File: config.mk
export PLATFORM = ihp-sg13g2
export DESIGN_NAME = uram_req_rsp_adapter_flat
export DESIGN_NICKNAME = d
export VERILOG_FILES = /design/src/rtl/uram_req_rsp_adapter_if.sv /design/src/rtl/uram_req_rsp_adapter.sv /design/src/flat_wrapper.sv
export SDC_FILE = /design/constraint.sdc
export NUM_CORES = 1
export LEC_CHECK = 0
export BUFFER_PORTS_ARGS = -buffer_cell sg13g2_buf_2
export CORE_MARGIN = 30
export CORE_UTILIZATION = 40
export DETAILED_ROUTE_END_ITERATION = 16
export PLACE_DENSITY = 0.68
export SLEW_MARGIN = 20
export SYNTH_ARGS = -nofsm -noshare
export SYNTH_HDL_FRONTEND = slang
export SYNTH_SLANG_ARGS = --single-unit
File: constraint.sdc
create_clock -name clk -period 22.3 [get_ports clk]
set_clock_uncertainty 0.2 [all_clocks]
set_input_delay 3.345 -clock clk [delete_from_list [all_inputs] [get_ports clk]]
set_output_delay 3.345 -clock clk [all_outputs]
set_load 0.05 [all_outputs]
File: src/rtl/uram_req_rsp_adapter_if.sv
// Request/response and URAM control bundle for the URAM front-end adapter.
// Latency: none, signal grouping only.
// Backpressure: req_ready/rsp_ready handshakes; the URAM side has none.
interface uram_req_rsp_adapter_if #(
    parameter int AWIDTH  = 12,
    parameter int NUM_COL = 9,
    parameter int DWIDTH  = 72
);
    logic               req_valid;
    logic               req_ready;
    logic               req_write;
    logic [AWIDTH-1:0]  req_addr;
    logic [DWIDTH-1:0]  req_wdata;
    logic [NUM_COL-1:0] req_wstrb;
    logic               rsp_valid;
    logic               rsp_ready;
    logic [DWIDTH-1:0]  rsp_rdata;
    logic               uram_mem_en;
    logic [NUM_COL-1:0] uram_we;
    logic               uram_regce;
    logic [AWIDTH-1:0]  uram_addr;
    logic [DWIDTH-1:0]  uram_din;
    logic [DWIDTH-1:0]  uram_dout;

    // Adapter side.
    modport slave (
        input  req_valid, req_write, req_addr, req_wdata, req_wstrb, rsp_ready, uram_dout,
        output req_ready, rsp_valid, rsp_rdata,
        output uram_mem_en, uram_we, uram_regce, uram_addr, uram_din
    );

    // Requester + URAM side.
    modport master (
        output req_valid, req_write, req_addr, req_wdata, req_wstrb, rsp_ready, uram_dout,
        input  req_ready, rsp_valid, rsp_rdata,
        input  uram_mem_en, uram_we, uram_regce, uram_addr, uram_din
    );
endinterface

File: src/rtl/uram_req_rsp_adapter.sv
// Valid/ready request stream to registered pipelined-URAM controls, read data into a response FIFO.
// Latency: URAM controls 1 cycle after accept; rsp_valid NBPIPE+3 cycles after a read accept.
// Backpressure: req_ready drops while RSP_DEPTH reads are outstanding, so returning data always fits.
module uram_req_rsp_adapter #(
    parameter int AWIDTH    = 12,
    parameter int NUM_COL   = 9,
    parameter int CWIDTH    = 8,
    parameter int DWIDTH    = 72,
    parameter int NBPIPE    = 3,
    parameter int RSP_DEPTH = 8
) (
    input  logic                  clk,
    input  logic                  rst,
    uram_req_rsp_adapter_if.slave bus
);
    localparam int LAT = NBPIPE + 2;
    localparam int CW  = $clog2(RSP_DEPTH + 1);
    localparam int PW  = (RSP_DEPTH > 1) ? $clog2(RSP_DEPTH) : 1;

    logic               run_q;      // low in reset, high from the first edge after release
    logic               en_q;
    logic [NUM_COL-1:0] we_q;
    logic [AWIDTH-1:0]  addr_q;
    logic [DWIDTH-1:0]  din_q;
    logic [LAT:0]       tag_q;      // bit i set: read issued i cycles ago
    logic [CW-1:0]      occ_q;      // reads accepted and not yet popped
    logic [CW-1:0]      cnt_q;
    logic [PW-1:0]      wr_ptr_q;
    logic [PW-1:0]      rd_ptr_q;
    logic [DWIDTH-1:0]  fifo_mem [RSP_DEPTH];

    logic acc, rd_acc, wr_acc, push, pop;

    function automatic logic [PW-1:0] next_ptr(input logic [PW-1:0] p);
        return (p == PW'(RSP_DEPTH - 1)) ? '0 : p + PW'(1);
    endfunction

    assign bus.req_ready   = run_q && (occ_q < CW'(RSP_DEPTH));
    assign acc             = bus.req_valid && bus.req_ready;
    assign rd_acc          = acc && !bus.req_write;
    // A zero-strobe write must not assert mem_en: with we=0 the URAM would perform a read.
    assign wr_acc          = acc && bus.req_write && (|bus.req_wstrb);
    assign push            = tag_q[LAT];
    assign pop             = bus.rsp_valid && bus.rsp_ready;

    assign bus.rsp_valid   = (cnt_q != '0);
    assign bus.rsp_rdata   = fifo_mem[rd_ptr_q];
    assign bus.uram_mem_en = en_q;
    assign bus.uram_we     = we_q;
    assign bus.uram_regce  = run_q;
    assign bus.uram_addr   = addr_q;
    assign bus.uram_din    = din_q;

    // Issue registers: one URAM access per accepted request; addr/din hold when idle.
    always_ff @(posedge clk or posedge rst) begin
        if (rst) begin
            run_q  <= 1'b0;
            en_q   <= 1'b0;
            we_q   <= '0;
            addr_q <= '0;
            din_q  <= '0;
        end else begin
            run_q <= 1'b1;
            en_q  <= rd_acc || wr_acc;
            we_q  <= wr_acc ? bus.req_wstrb : '0;
            if (acc) begin
                addr_q <= bus.req_addr;
            end
            if (wr_acc) begin
                din_q <= bus.req_wdata;
            end
        end
    end

    // Read tag pipeline and credit counter.
    always_ff @(posedge clk or posedge rst) begin
        if (rst) begin
            tag_q <= '0;
            occ_q <= '0;
        end else begin
            tag_q <= {tag_q[LAT-1:0], rd_acc};
            case ({rd_acc, pop})
                2'b10:   occ_q <= occ_q + CW'(1);
                2'b01:   occ_q <= occ_q - CW'(1);
                default: occ_q <= occ_q;
            endcase
        end
    end

    // Response FIFO: push when a tag exits, pop on handshake; credits rule out overflow.
    always_ff @(posedge clk or posedge rst) begin
        if (rst) begin
            cnt_q    <= '0;
            wr_ptr_q <= '0;
            rd_ptr_q <= '0;
            for (int i = 0; i < RSP_DEPTH; i++) begin
                fifo_mem[i] <= '0;
            end
        end else begin
            if (push) begin
                fifo_mem[wr_ptr_q] <= bus.uram_dout;
                wr_ptr_q           <= next_ptr(wr_ptr_q);
            end
            if (pop) begin
                rd_ptr_q <= next_ptr(rd_ptr_q);
            end
            case ({push, pop})
                2'b10:   cnt_q <= cnt_q + CW'(1);
                2'b01:   cnt_q <= cnt_q - CW'(1);
                default: cnt_q <= cnt_q;
            endcase
        end
    end
endmodule

File: src/flat_wrapper.sv
// flat-port wrapper written by rule: the top's interface ports become plain ports
module uram_req_rsp_adapter_flat 
#(
    parameter int AWIDTH    = 12,
    parameter int NUM_COL   = 9,
    parameter int CWIDTH    = 8,
    parameter int DWIDTH    = 72,
    parameter int NBPIPE    = 3,
    parameter int RSP_DEPTH = 8
)
  (clk, rst, bus_req_valid, bus_req_write, bus_req_addr, bus_req_wdata, bus_req_wstrb, bus_rsp_ready, bus_uram_dout, bus_req_ready, bus_rsp_valid, bus_rsp_rdata, bus_uram_mem_en, bus_uram_we, bus_uram_regce, bus_uram_addr, bus_uram_din);
  uram_req_rsp_adapter_if #(.AWIDTH(AWIDTH), .NUM_COL(NUM_COL), .DWIDTH(DWIDTH)) bus_i ();
  input  logic clk;
  input  logic rst;
  input wire logic [$bits(bus_i.req_valid)-1:0] bus_req_valid;
  input wire logic [$bits(bus_i.req_write)-1:0] bus_req_write;
  input wire logic [$bits(bus_i.req_addr)-1:0] bus_req_addr;
  input wire logic [$bits(bus_i.req_wdata)-1:0] bus_req_wdata;
  input wire logic [$bits(bus_i.req_wstrb)-1:0] bus_req_wstrb;
  input wire logic [$bits(bus_i.rsp_ready)-1:0] bus_rsp_ready;
  input wire logic [$bits(bus_i.uram_dout)-1:0] bus_uram_dout;
  output wire logic [$bits(bus_i.req_ready)-1:0] bus_req_ready;
  output wire logic [$bits(bus_i.rsp_valid)-1:0] bus_rsp_valid;
  output wire logic [$bits(bus_i.rsp_rdata)-1:0] bus_rsp_rdata;
  output wire logic [$bits(bus_i.uram_mem_en)-1:0] bus_uram_mem_en;
  output wire logic [$bits(bus_i.uram_we)-1:0] bus_uram_we;
  output wire logic [$bits(bus_i.uram_regce)-1:0] bus_uram_regce;
  output wire logic [$bits(bus_i.uram_addr)-1:0] bus_uram_addr;
  output wire logic [$bits(bus_i.uram_din)-1:0] bus_uram_din;
  assign bus_i.req_valid = bus_req_valid;
  assign bus_i.req_write = bus_req_write;
  assign bus_i.req_addr = bus_req_addr;
  assign bus_i.req_wdata = bus_req_wdata;
  assign bus_i.req_wstrb = bus_req_wstrb;
  assign bus_i.rsp_ready = bus_rsp_ready;
  assign bus_i.uram_dout = bus_uram_dout;
  assign bus_req_ready = bus_i.req_ready;
  assign bus_rsp_valid = bus_i.rsp_valid;
  assign bus_rsp_rdata = bus_i.rsp_rdata;
  assign bus_uram_mem_en = bus_i.uram_mem_en;
  assign bus_uram_we = bus_i.uram_we;
  assign bus_uram_regce = bus_i.uram_regce;
  assign bus_uram_addr = bus_i.uram_addr;
  assign bus_uram_din = bus_i.uram_din;
  uram_req_rsp_adapter #(.AWIDTH(AWIDTH), .NUM_COL(NUM_COL), .CWIDTH(CWIDTH), .DWIDTH(DWIDTH), .NBPIPE(NBPIPE), .RSP_DEPTH(RSP_DEPTH)) u_core (.clk(clk), .rst(rst), .bus(bus_i));
endmodule
==> impl_results.md, run 1 <==
* Number of top-level pins at 339
* Library cells used by synthesis at 31
* First-pass GRT wire length at 158000 microns
* Result of the run: finished, violations left
* Routed length on Metal3 at 52200 microns
* Leading cell types in the layout, fill and taps excluded: 734 x mux2_1, 691 x dfrbpq_1, 338 x buf_2
* Total detailed-routing wirelength at 107000 microns
* Logic depth of the worst register-to-register path at 10
* Final sum of negative setup slack at 0 ps
* Kind of path behind the tightest hold check: reg -> reg
* Antenna violations before repair at 0
* Synth-to-layout area growth at 13.8%
* Highest routed metal layer: Metal5
* Maximum number of pins on one net before global-route repair at 17
* Violated checks: fanout limit
* Kind of end point of the critical path: output port
* Post-cts gate resize count at 0
* # rows at 98
* Unrepaired setup endpoints after global routing: false
* Predominant post-synthesis flop cell: dfrbpq_1
* Static Leakage at 5.21 uW
* Remaining routing DRC violations at 0
* Number of nets produced by synthesis at 2017
* Placer's final routability congestion estimate at 0.596
* Total die area at 188000 sq um
* End point of the critical path: bus_rsp_rdata[0]
* Final cell utilization of the core at 0.460
* Chip Width at 434 microns
* Type of the worst setup path: reg -> out
* Wl on Metal2 at 53800 microns
* Launch point of the worst reg-to-reg path: u_core.wr_ptr_q[0]
* Final critical-path share of the clock period at 0.296
* Beginning of the critical path: u_core.rd_ptr_q[0]
* Share of final-layout standard cells stronger than drive strength 1 at 0.193
* Net load switching power at 1200 uW
* Internal power summed over all cells at 3660 uW
* Vias in the first global route at 19525
* Clk pin slew, worst setup/hold paths at 20 ps
* PwrDens at 76.4 nW/um^2
* WP data required at 18750 ps
* Share of power burned in the clock network at 0.229
* Maximum net fanout on the critical path at 8
* Later-pin clock latency in the skew report at 340 ps
* Most common library cell in the layout ignoring fill and taps: mux2_1
* Mean number of vias per cell at 7.11
* Detailed placer's ending HPWL at 80300 microns
* Avg WL per Cell at 45.0 microns
* Startpoint class of the critical path: register
* Final Max Tran Viols at 0
* Maximum level of the CTS H-tree at 4
* Clock sinks at 691
* Final setup violating endpoints at 0
* Cell area after technology mapping at 56000 sq um
* Synthesis-stage register bit count at 691
* Reg-to-reg slack, setup at 18840 ps
* Number of max-fanout violations in the final report at 1
* Switch share at 0.246
* Number of warnings issued by yosys at 1
* Leftover overflow at the end of global routing at 0
* Metal4 wire length at 730 microns
* Total core area at 138000 sq um
* Via count at 16839
* Post-Synthesis Mean Instance Area at 30.3 sq um
* TritonRoute pass-1 iters at 6
* Post-synthesis instance total at 1847
* Final worst setup slack at 15690 ps
* Maximum operating frequency at 0.151 GHz
* Maximum vdd drop at 0.781 mV
* Clock tree from TritonCTS: done
* Antenna viol nets, final at 0
* Tap Cells at 0
* Post-Place Setup Slack at 16010 ps
* Comb pwr share at 0.279
* Slew @ Worst Pin at 941 ps
* Reg-to-reg critical path endpoint: u_core.fifo_mem[215]
* Ant. Diodes at 0
* Minimum period implied by the final worst setup slack at 6610 ps
* Clock tree root driver cell: buf_16
* Part of the power in registers at 0.492
* Buffers on Ports at 338
* Final hold violation count at 0
* Number of maximum-capacitance constraint violations at 0
* Number of buffers between clock root and the deepest sink at 3
* Clock buffer count from CTS at 104
* Max_slew headroom at 0.625
* Total global-route track usage at 0.0721
* Violation count after the first detailed-routing iteration at 614
* Height of the die at 434 microns
* Initial cell density of the core at 0.405
* Total number of nets in the final design at 2531
* Arrival time at the worst endpoint at 3060 ps
* Sequential element share of the synthesized area at 0.605
==> Yosys cell counts, types with 6 or more instances <==
master | number | share of area
nand2_1 | 7 | 0.00091
inv_1 | 6 | 0.00058
buf_2 | 22 | 0.0036
nor2_1 | 8 | 0.0010
buf_1 | 94 | 0.012
xnor2_1 | 11 | 0.0029
dfrbpq_1 | 691 | 0.60
mux2_1 | 734 | 0.24
mux4_1 | 144 | 0.098
buf_8 | 44 | 0.019
buf_4 | 38 | 0.0099
and2_1 | 8 | 0.0013
==> cell families (layout without fill, tap and decap cells) <==
group,after synthesis,in the layout,share of synthesized area
compound gates,4,4,0.000680
xor+xnor,14,14,0.00363
buf+inv,205,727,0.0455
flops,691,691,0.605
mux,878,878,0.336
other cells,1,1,0.000130
simple gates,54,54,0.00937
==> what timing repair did <==
action                                 4_1_cts  5_1_grt
hold buffers                                 3        0
endpoints found under the hold margin        3        0
setup buffers                                0        0
==> worst max-delay path: stages (launching register included) <==
cell	delay (ps)
dfrbpq_1	290
buf_1	330
buf_1	330
buf_1	370
buf_1	360
buf_1	390
mux4_1	320
mux2_1	140
buf_2	150
==> power by group through the flow <==
stage,clock network (uW),logic (uW),registers [uW]
after global placement,0,1360,2390
after global routing,1160,1430,2420
after floorplan,0,949,2540
after CTS,1120,1370,2390
after detailed placement,0,1370,2400
final,1120,1360,2390
==> state kept, by name (all words and copies together), names as in the netlist <==
register	flops
u_core.bus.uram_we	9
u_core.bus.uram_din	72
u_core.tag_q	6
u_core.bus.uram_regce	1
u_core.bus.uram_mem_en	1
u_core.rd_ptr_q	3
u_core.occ_q	4
u_core.cnt_q	4
u_core.wr_ptr_q	3
u_core.bus.uram_addr	12
u_core.fifo_mem	576
==> layer usage <==
layer | vias up | global-route usage
Metal5 | - | 0
Metal4 | 2 | 0.0000440
Metal3 | 93 | 0.128
Metal2 | 8237 | 0.163
Metal1 | 8507 | -
==> per-stage QoR <==
| step | hold slack (ps) | instances | total power (uW) | instance area [sq um] |
|---|---|---|---|---|
| floorplan | -16.4 | 1847 | 3490 | 56000 |
| global placement | -15.4 | 2252 | 3750 | 58500 |
| detailed placement | -13.4 | 2252 | 3780 | 58500 |
| CTS | 1.44 | 2369 | 4890 | 63700 |
| global route | 4.46 | 2369 | 5020 | 63700 |
| finish | 0.532 | 2369 | 4860 | 63700 |
==> layout make-up <==
class / count / area (sq um)
fillers: 7277 / 74700
flip-flops and latches: 691 / 33900
multi-input cells: 950 / 19600
clock buffers: 114 / 5170
repair buffers: 607 / 5050
inverters: 6 / 32.7
tie cells: 1 / 7.26
==> worst min path at each step <==
stage                         start         endpoint  slack, ps  cells past startpoint
global route        u_core.tag_q[1]  u_core.tag_q[2]          4                      0
CTS                 u_core.tag_q[2]  u_core.tag_q[3]          1                      0
global placement    u_core.tag_q[4]  u_core.tag_q[5]        -20                      0
detailed placement  u_core.tag_q[0]  u_core.tag_q[1]        -10                      0
finish              u_core.tag_q[2]  u_core.tag_q[3]        0.5                      0
floorplan           u_core.tag_q[0]  u_core.tag_q[1]        -20                      0
(Power assumes the default switching activity.)
==> run 2, diff against run 1 <==
--- a/config.mk
+++ b/config.mk
@@ -9,7 +9,7 @@
 export CORE_MARGIN = 30
 export CORE_UTILIZATION = 40
 export DETAILED_ROUTE_END_ITERATION = 16
-export PLACE_DENSITY = 0.68
+export PLACE_DENSITY = 0.7
 export SLEW_MARGIN = 20
 export SYNTH_ARGS = -nofsm -noshare
 export SYNTH_HDL_FRONTEND = slang
==> constraint.sdc (replaced) <==
create_clock -name clk -period 5.78 [get_ports clk]
set_clock_uncertainty 0.2 [all_clocks]
set_input_delay 0.867 -clock clk [delete_from_list [all_inputs] [get_ports clk]]
set_output_delay 0.867 -clock clk [all_outputs]
set_load 0.05 [all_outputs]
==> impl_results.md, run 2 (same netlist as run 1, synthesis figures left out) <==
* Violated checks: fanout limit
* Max_slew headroom at 0.702
* Instance area after placement at 58500 sq um
* WP data required at 4710 ps
* Internal power summed over all cells at 14100 uW
* Post-cts gate resize count at 0
* Wl on Metal2 at 52800 microns
* Tap Cells at 0
* Slowest cell on the critical path: buf_1
* First-pass GRT wire length at 158000 microns
* Clock buffer count from CTS at 104
* Number of flip-flops under the largest register name at 576
* Minimum period implied by the final worst setup slack at 3410 ps
* WP buf/inv at 5
* Placer's final routability congestion estimate at 0.612
* Clk pin slew, worst setup/hold paths at 30 ps
* Part of the power in registers at 0.491
* Share of final-layout standard cells stronger than drive strength 1 at 0.194
* Total global-route track usage at 0.0726
* Clock sinks at 691
* Arrival time at the worst endpoint at 2340 ps
* Detailed placer's ending HPWL at 80200 microns
* Share of power burned in the clock network at 0.229
* Violation count after the first detailed-routing iteration at 657
* Final sum of negative setup slack at 0 ps
* Clock tree root driver cell: buf_16
* Final hold violation count at 0
* # rows at 98
* Maximum operating frequency at 0.293 GHz
* Number of top-level pins at 339
* Startpoint class of the critical path: register
* Number of non-filler instances in the completed layout at 2378
* Total core area at 138000 sq um
* Number of buffers between clock root and the deepest sink at 3
* Buffers on Ports at 338
* Final setup violating endpoints at 0
* Comb pwr share at 0.280
* Metal4 wire length at 839 microns
* Static Leakage at 5.21 uW
* Synth-to-layout area growth at 13.9%
* Mean number of vias per cell at 7.11
* Crit-path max cell delay at 380 ps
* Antenna viol nets, final at 0
* Slew @ Worst Pin at 748 ps
* Register bank with the most flops: u_core.fifo_mem
* Net load switching power at 4640 uW
* Global routing Metal2 resource utilization at 0.161
* Chip Width at 434 microns
* Clock tree from TritonCTS: done
* Most used routing layer in global routing: Metal2
* Vias in the first global route at 19550
* Hold buffers post-CTS at 4
* Critical-path cell list: buf_2 -> buf_2 -> buf_1 -> buf_1 -> mux4_1 -> mux2_1 -> buf_2
* Number of max-fanout violations in the final report at 1
* Ant. Diodes at 0
* CP most frequent cell: buf_2
* Initial cell density of the core at 0.405
* Number of maximum-capacitance constraint violations at 0
* Kind of path behind the tightest hold check: reg -> reg
* Total number of nets in the final design at 2540
* Later-pin clock latency in the skew report at 370 ps
* Total die area at 188000 sq um
* Switch share at 0.247
* Post-route cell area at 63800 sq um
* Avg WL per Cell at 45.2 microns
* Kind of end point of the critical path: output port
* Maximum vdd drop at 6.19 mV
* Hold slack at 39.4 ps
* Final critical-path share of the clock period at 0.590
* Remaining routing DRC violations at 0
* PnR Total Power at 18800 uW
* Antenna violations before repair at 0
* Leftover overflow at the end of global routing at 0
* Height of the die at 434 microns
* Final Max Tran Viols at 0
* Unrepaired setup endpoints after global routing: false
* Maximum number of pins on one net before global-route repair at 17
* Leading cell types in the layout, fill and taps excluded: 734 x mux2_1, 691 x dfrbpq_1, 340 x buf_2
* Routed length on Metal3 at 54000 microns
* Maximum level of the CTS H-tree at 4
* PwrDens at 295 nW/um^2
* TritonRoute pass-1 iters at 4
* Metal4 usage at 0.0000879
* Cell family contributing the most delay on the critical path: buffers and inverters
* Buffer count from post-CTS setup fixing at 0
* Result of the run: finished, violations left
* Type of the worst setup path: reg -> out
* Number of placed instances, taps included at 2260
* Total detailed-routing wirelength at 108000 microns
* Maximum net fanout on the critical path at 8
* Via count at 16903
* Global-route track usage on Metal3 at 0.132
* Most common library cell in the layout ignoring fill and taps: mux2_1
[run 2: final timing paths]
path | slack (ps) | cells after the start | start | endpoint
worst min register to register | 40 | 0 | u_core.tag_q[2] | u_core.tag_q[3]
worst max-delay path | 2370 | 7 | u_core.rd_ptr_q[0] | bus_rsp_rdata[55]
worst min-delay path | 40 | 0 | u_core.tag_q[2] | u_core.tag_q[3]
worst max register to register | 3220 | 7 | u_core.wr_ptr_q[1] | u_core.fifo_mem[342]
max in group asynchronous | 3300 | 8 | rst | u_core.fifo_mem[194]
min in group asynchronous | 750 | 3 | rst | u_core.fifo_mem[307]
[run 2: power groups by stage]
stage,logic (uW),clock network [uW],registers (uW)
after detailed placement,5300,0,9270
after floorplan,3660,0,9570
after CTS,5320,4330,9230
final,5250,4300,9230
after global routing,5550,4510,9340
after global placement,5240,0,9210
[run 2: area by class of cell]
cell class | count | area (sq um)
fillers | 7280 | 74600
flip-flops and latches | 691 | 33900
clock buffers | 114 | 5170
repair buffers | 616 | 5120
multi-input cells | 950 | 19600
tie cells | 1 | 7.26
inverters | 6 | 38.1
[run 2: per-layer routing]
layer | share of wire | up-vias
Metal2 | 0.49 | 8268
Metal5 | 0.000065 | -
Metal3 | 0.50 | 109
Metal4 | 0.0078 | 4
Metal1 | - | 8522
[run 2: stage by stage]
stage,util,worst slack [ps]
finish,0.461,2370
global placement,0.423,2720
CTS,0.461,2250
global route,0.461,2200
detailed placement,0.423,2670
floorplan,-,1560
==> run 3, diff against run 2 <==
--- a/config.mk
+++ b/config.mk
@@ -9,7 +9,7 @@
 export CORE_MARGIN = 30
 export CORE_UTILIZATION = 40
 export DETAILED_ROUTE_END_ITERATION = 16
-export PLACE_DENSITY = 0.7
+export PLACE_DENSITY = 0.68
 export SLEW_MARGIN = 20
 export SYNTH_ARGS = -nofsm -noshare
 export SYNTH_HDL_FRONTEND = slang
==> constraint.sdc (replaced) <==
create_clock -name clk -period 3.21 [get_ports clk]
set_clock_uncertainty 0.2 [all_clocks]
set_input_delay 0.4815 -clock clk [delete_from_list [all_inputs] [get_ports clk]]
set_output_delay 0.4815 -clock clk [all_outputs]
set_load 0.05 [all_outputs]
==> impl_results.md, run 3 (same netlist as run 1, synthesis figures left out) <==
* Result of the run: finished, violations left
* Violated checks: hold timing, fanout limit
* First-pass GRT wire length at 160000 microns
* Wl on Metal2 at 54900 microns
* Final hold violation count at 3
* Final sum of negative setup slack at 0 ps
* Hold Path Stages at 0
* # rows at 98
* Total core area at 138000 sq um
* Final setup violating endpoints at 0
* Register bank with the most flops: u_core.fifo_mem
* Remaining routing DRC violations at 0
* Clock buffer count from CTS at 104
* Post-route cell area at 64100 sq um
* Logic depth of the worst register-to-register path at 8
* Final critical-path share of the clock period at 0.802
* Final Max Tran Viols at 0
* Clock sinks at 691
* Reg-to-reg critical path endpoint: u_core.fifo_mem[392]
* Part of the power in registers at 0.492
* Clk pin slew, worst setup/hold paths at 30 ps
* Worst hold start: u_core.tag_q[0]
* Maximum operating frequency at 0.389 GHz
* Leading cell types in the layout, fill and taps excluded: 734 x mux2_1, 691 x dfrbpq_1, 379 x buf_2
* Hold slack at -4.65 ps
* Kind of path behind the tightest hold check: reg -> reg
* Mean number of vias per cell at 7.01
* PwrDens at 528 nW/um^2
* Slew @ Worst Pin at 735 ps
* Via count at 16869
* Routed length on Metal3 at 53400 microns
* Number of placed instances, taps included at 2289
* Hold endpoint: u_core.tag_q[1]
* Arrival time at the worst endpoint at 1890 ps
* Share of power burned in the clock network at 0.229
* Violation count after the first detailed-routing iteration at 571
* Post-cts gate resize count at 0
* Max_slew headroom at 0.707
* PnR Total Power at 33800 uW
* Later-pin clock latency in the skew report at 350 ps
* Avg WL per Cell at 45.3 microns
* Number of top-level pins at 339
* Initial cell density of the core at 0.405
* Maximum number of pins on one net before global-route repair at 17
* Placer's final routability congestion estimate at 0.588
* Detailed placer's ending HPWL at 81600 microns
* Total number of nets in the final design at 2567
* WP data required at 2530 ps
* Ant. Diodes at 0
* Kind of end point of the critical path: output port
* Synth-to-layout area growth at 14.5%
* TritonRoute pass-1 iters at 4
* Number of maximum-capacitance constraint violations at 0
* Maximum level of the CTS H-tree at 4
* Share of final-layout standard cells stronger than drive strength 1 at 0.211
* Internal power summed over all cells at 25500 uW
* Clock tree root driver cell: buf_16
* Launch point of the worst reg-to-reg path: u_core.tag_q[5]
* Total global-route track usage at 0.0736
* Number of flip-flops under the largest register name at 576
* Net load switching power at 8340 uW
* Reg-to-reg slack, setup at 920 ps
* Buffer count from post-CTS setup fixing at 0
* Static Leakage at 5.19 uW
* Number of max-fanout violations in the final report at 1
* Tap Cells at 0
* Antenna viol nets, final at 0
* Leftover overflow at the end of global routing at 0
* Most common library cell in the layout ignoring fill and taps: mux2_1
* Switch share at 0.247
* Minimum period implied by the final worst setup slack at 2570 ps
* Type of the worst setup path: reg -> out
* Unrepaired setup endpoints after global routing: false
* Number of non-filler instances in the completed layout at 2405
* Number of buffers between clock root and the deepest sink at 3
* Clock tree from TritonCTS: done
* Buffers on Ports at 338
* Height of the die at 434 microns
* Antenna violations before repair at 0
* Comb pwr share at 0.279
* Maximum vdd drop at 6.22 mV
* Total detailed-routing wirelength at 109000 microns
* Chip Width at 434 microns
* Highest routed metal layer: Metal5
* Metal4 wire length at 601 microns
* Startpoint class of the critical path: register
* Instance area after placement at 58900 sq um
* Maximum net fanout on the critical path at 8
* Total die area at 188000 sq um
* Vias in the first global route at 19683
run 3: cell count changes in the layout (fill, tap and decap cells not counted):
cell           before  now
dlygate4sd3_1       4    2
buf_2             340  379
inv_8               0    1
buf_8               0    1
buf_1             272  255
buf_4               0    6
inv_4               1    0
run 3: timing repair:
item,4_1_cts,5_1_grt
endpoints found under the hold margin,2,0
endpoints found under the setup margin,0,0
hold buffers,2,0
run 3: power groups by stage:
stage	combinational (uW)	clock [uW]	sequential (uW)
2_1_floorplan	6590	0	17200
3_3_place_gp	9450	0	16600
3_5_place_dp	9570	0	16700
4_1_cts	9600	7790	16700
5_1_grt	10000	8100	16900
6_report	9450	7740	16600
run 3: area by class of cell:
class                   instances  area (sq um)
flip-flops and latches        691         33900
repair buffers                643          5430
clock buffers                 114          5170
inverters                       6          45.4
tie cells                       1          7.26
multi-input cells             950         19600
fillers                      7278         74300
run 3: per-stage QoR:
stage | utilization | hold slack, ps | setup WS [ps]
6_report | 0.463 | -4.65 | 637
5_1_grt | 0.463 | 5.50 | 443
4_1_cts | 0.463 | 0.129 | 529
3_5_place_dp | 0.426 | -14.1 | 868
3_3_place_gp | 0.426 | -13.6 | 937
2_1_floorplan | - | -16.4 | 820
run 3: worst max-delay path, stage by stage, from the launching register on:
cell	delay (ps)
dfrbpq_1	270
buf_2	220
buf_1	220
buf_2	270
mux4_1	280
mux2_1	130
buf_2	140
run 3: metal layers:
layer	vias up	track usage
Metal1	8583	-
Metal2	8185	0.166
Metal5	-	0
Metal4	2	0.000264
Metal3	99	0.131
run 3: worst max path at each step:
stage                        from                       to  slack [ps]  cells after the start
2_1_floorplan                 rst  u_core.bus.uram_addr[0]         820                      1
3_3_place_gp      u_core.tag_q[5]     u_core.fifo_mem[361]         940                      8
3_5_place_dp      u_core.tag_q[5]     u_core.fifo_mem[395]         870                      8
4_1_cts        u_core.rd_ptr_q[0]         bus_rsp_rdata[3]         530                      6
5_1_grt        u_core.rd_ptr_q[0]         bus_rsp_rdata[3]         440                      6
6_report       u_core.rd_ptr_q[0]         bus_rsp_rdata[3]         640                      6
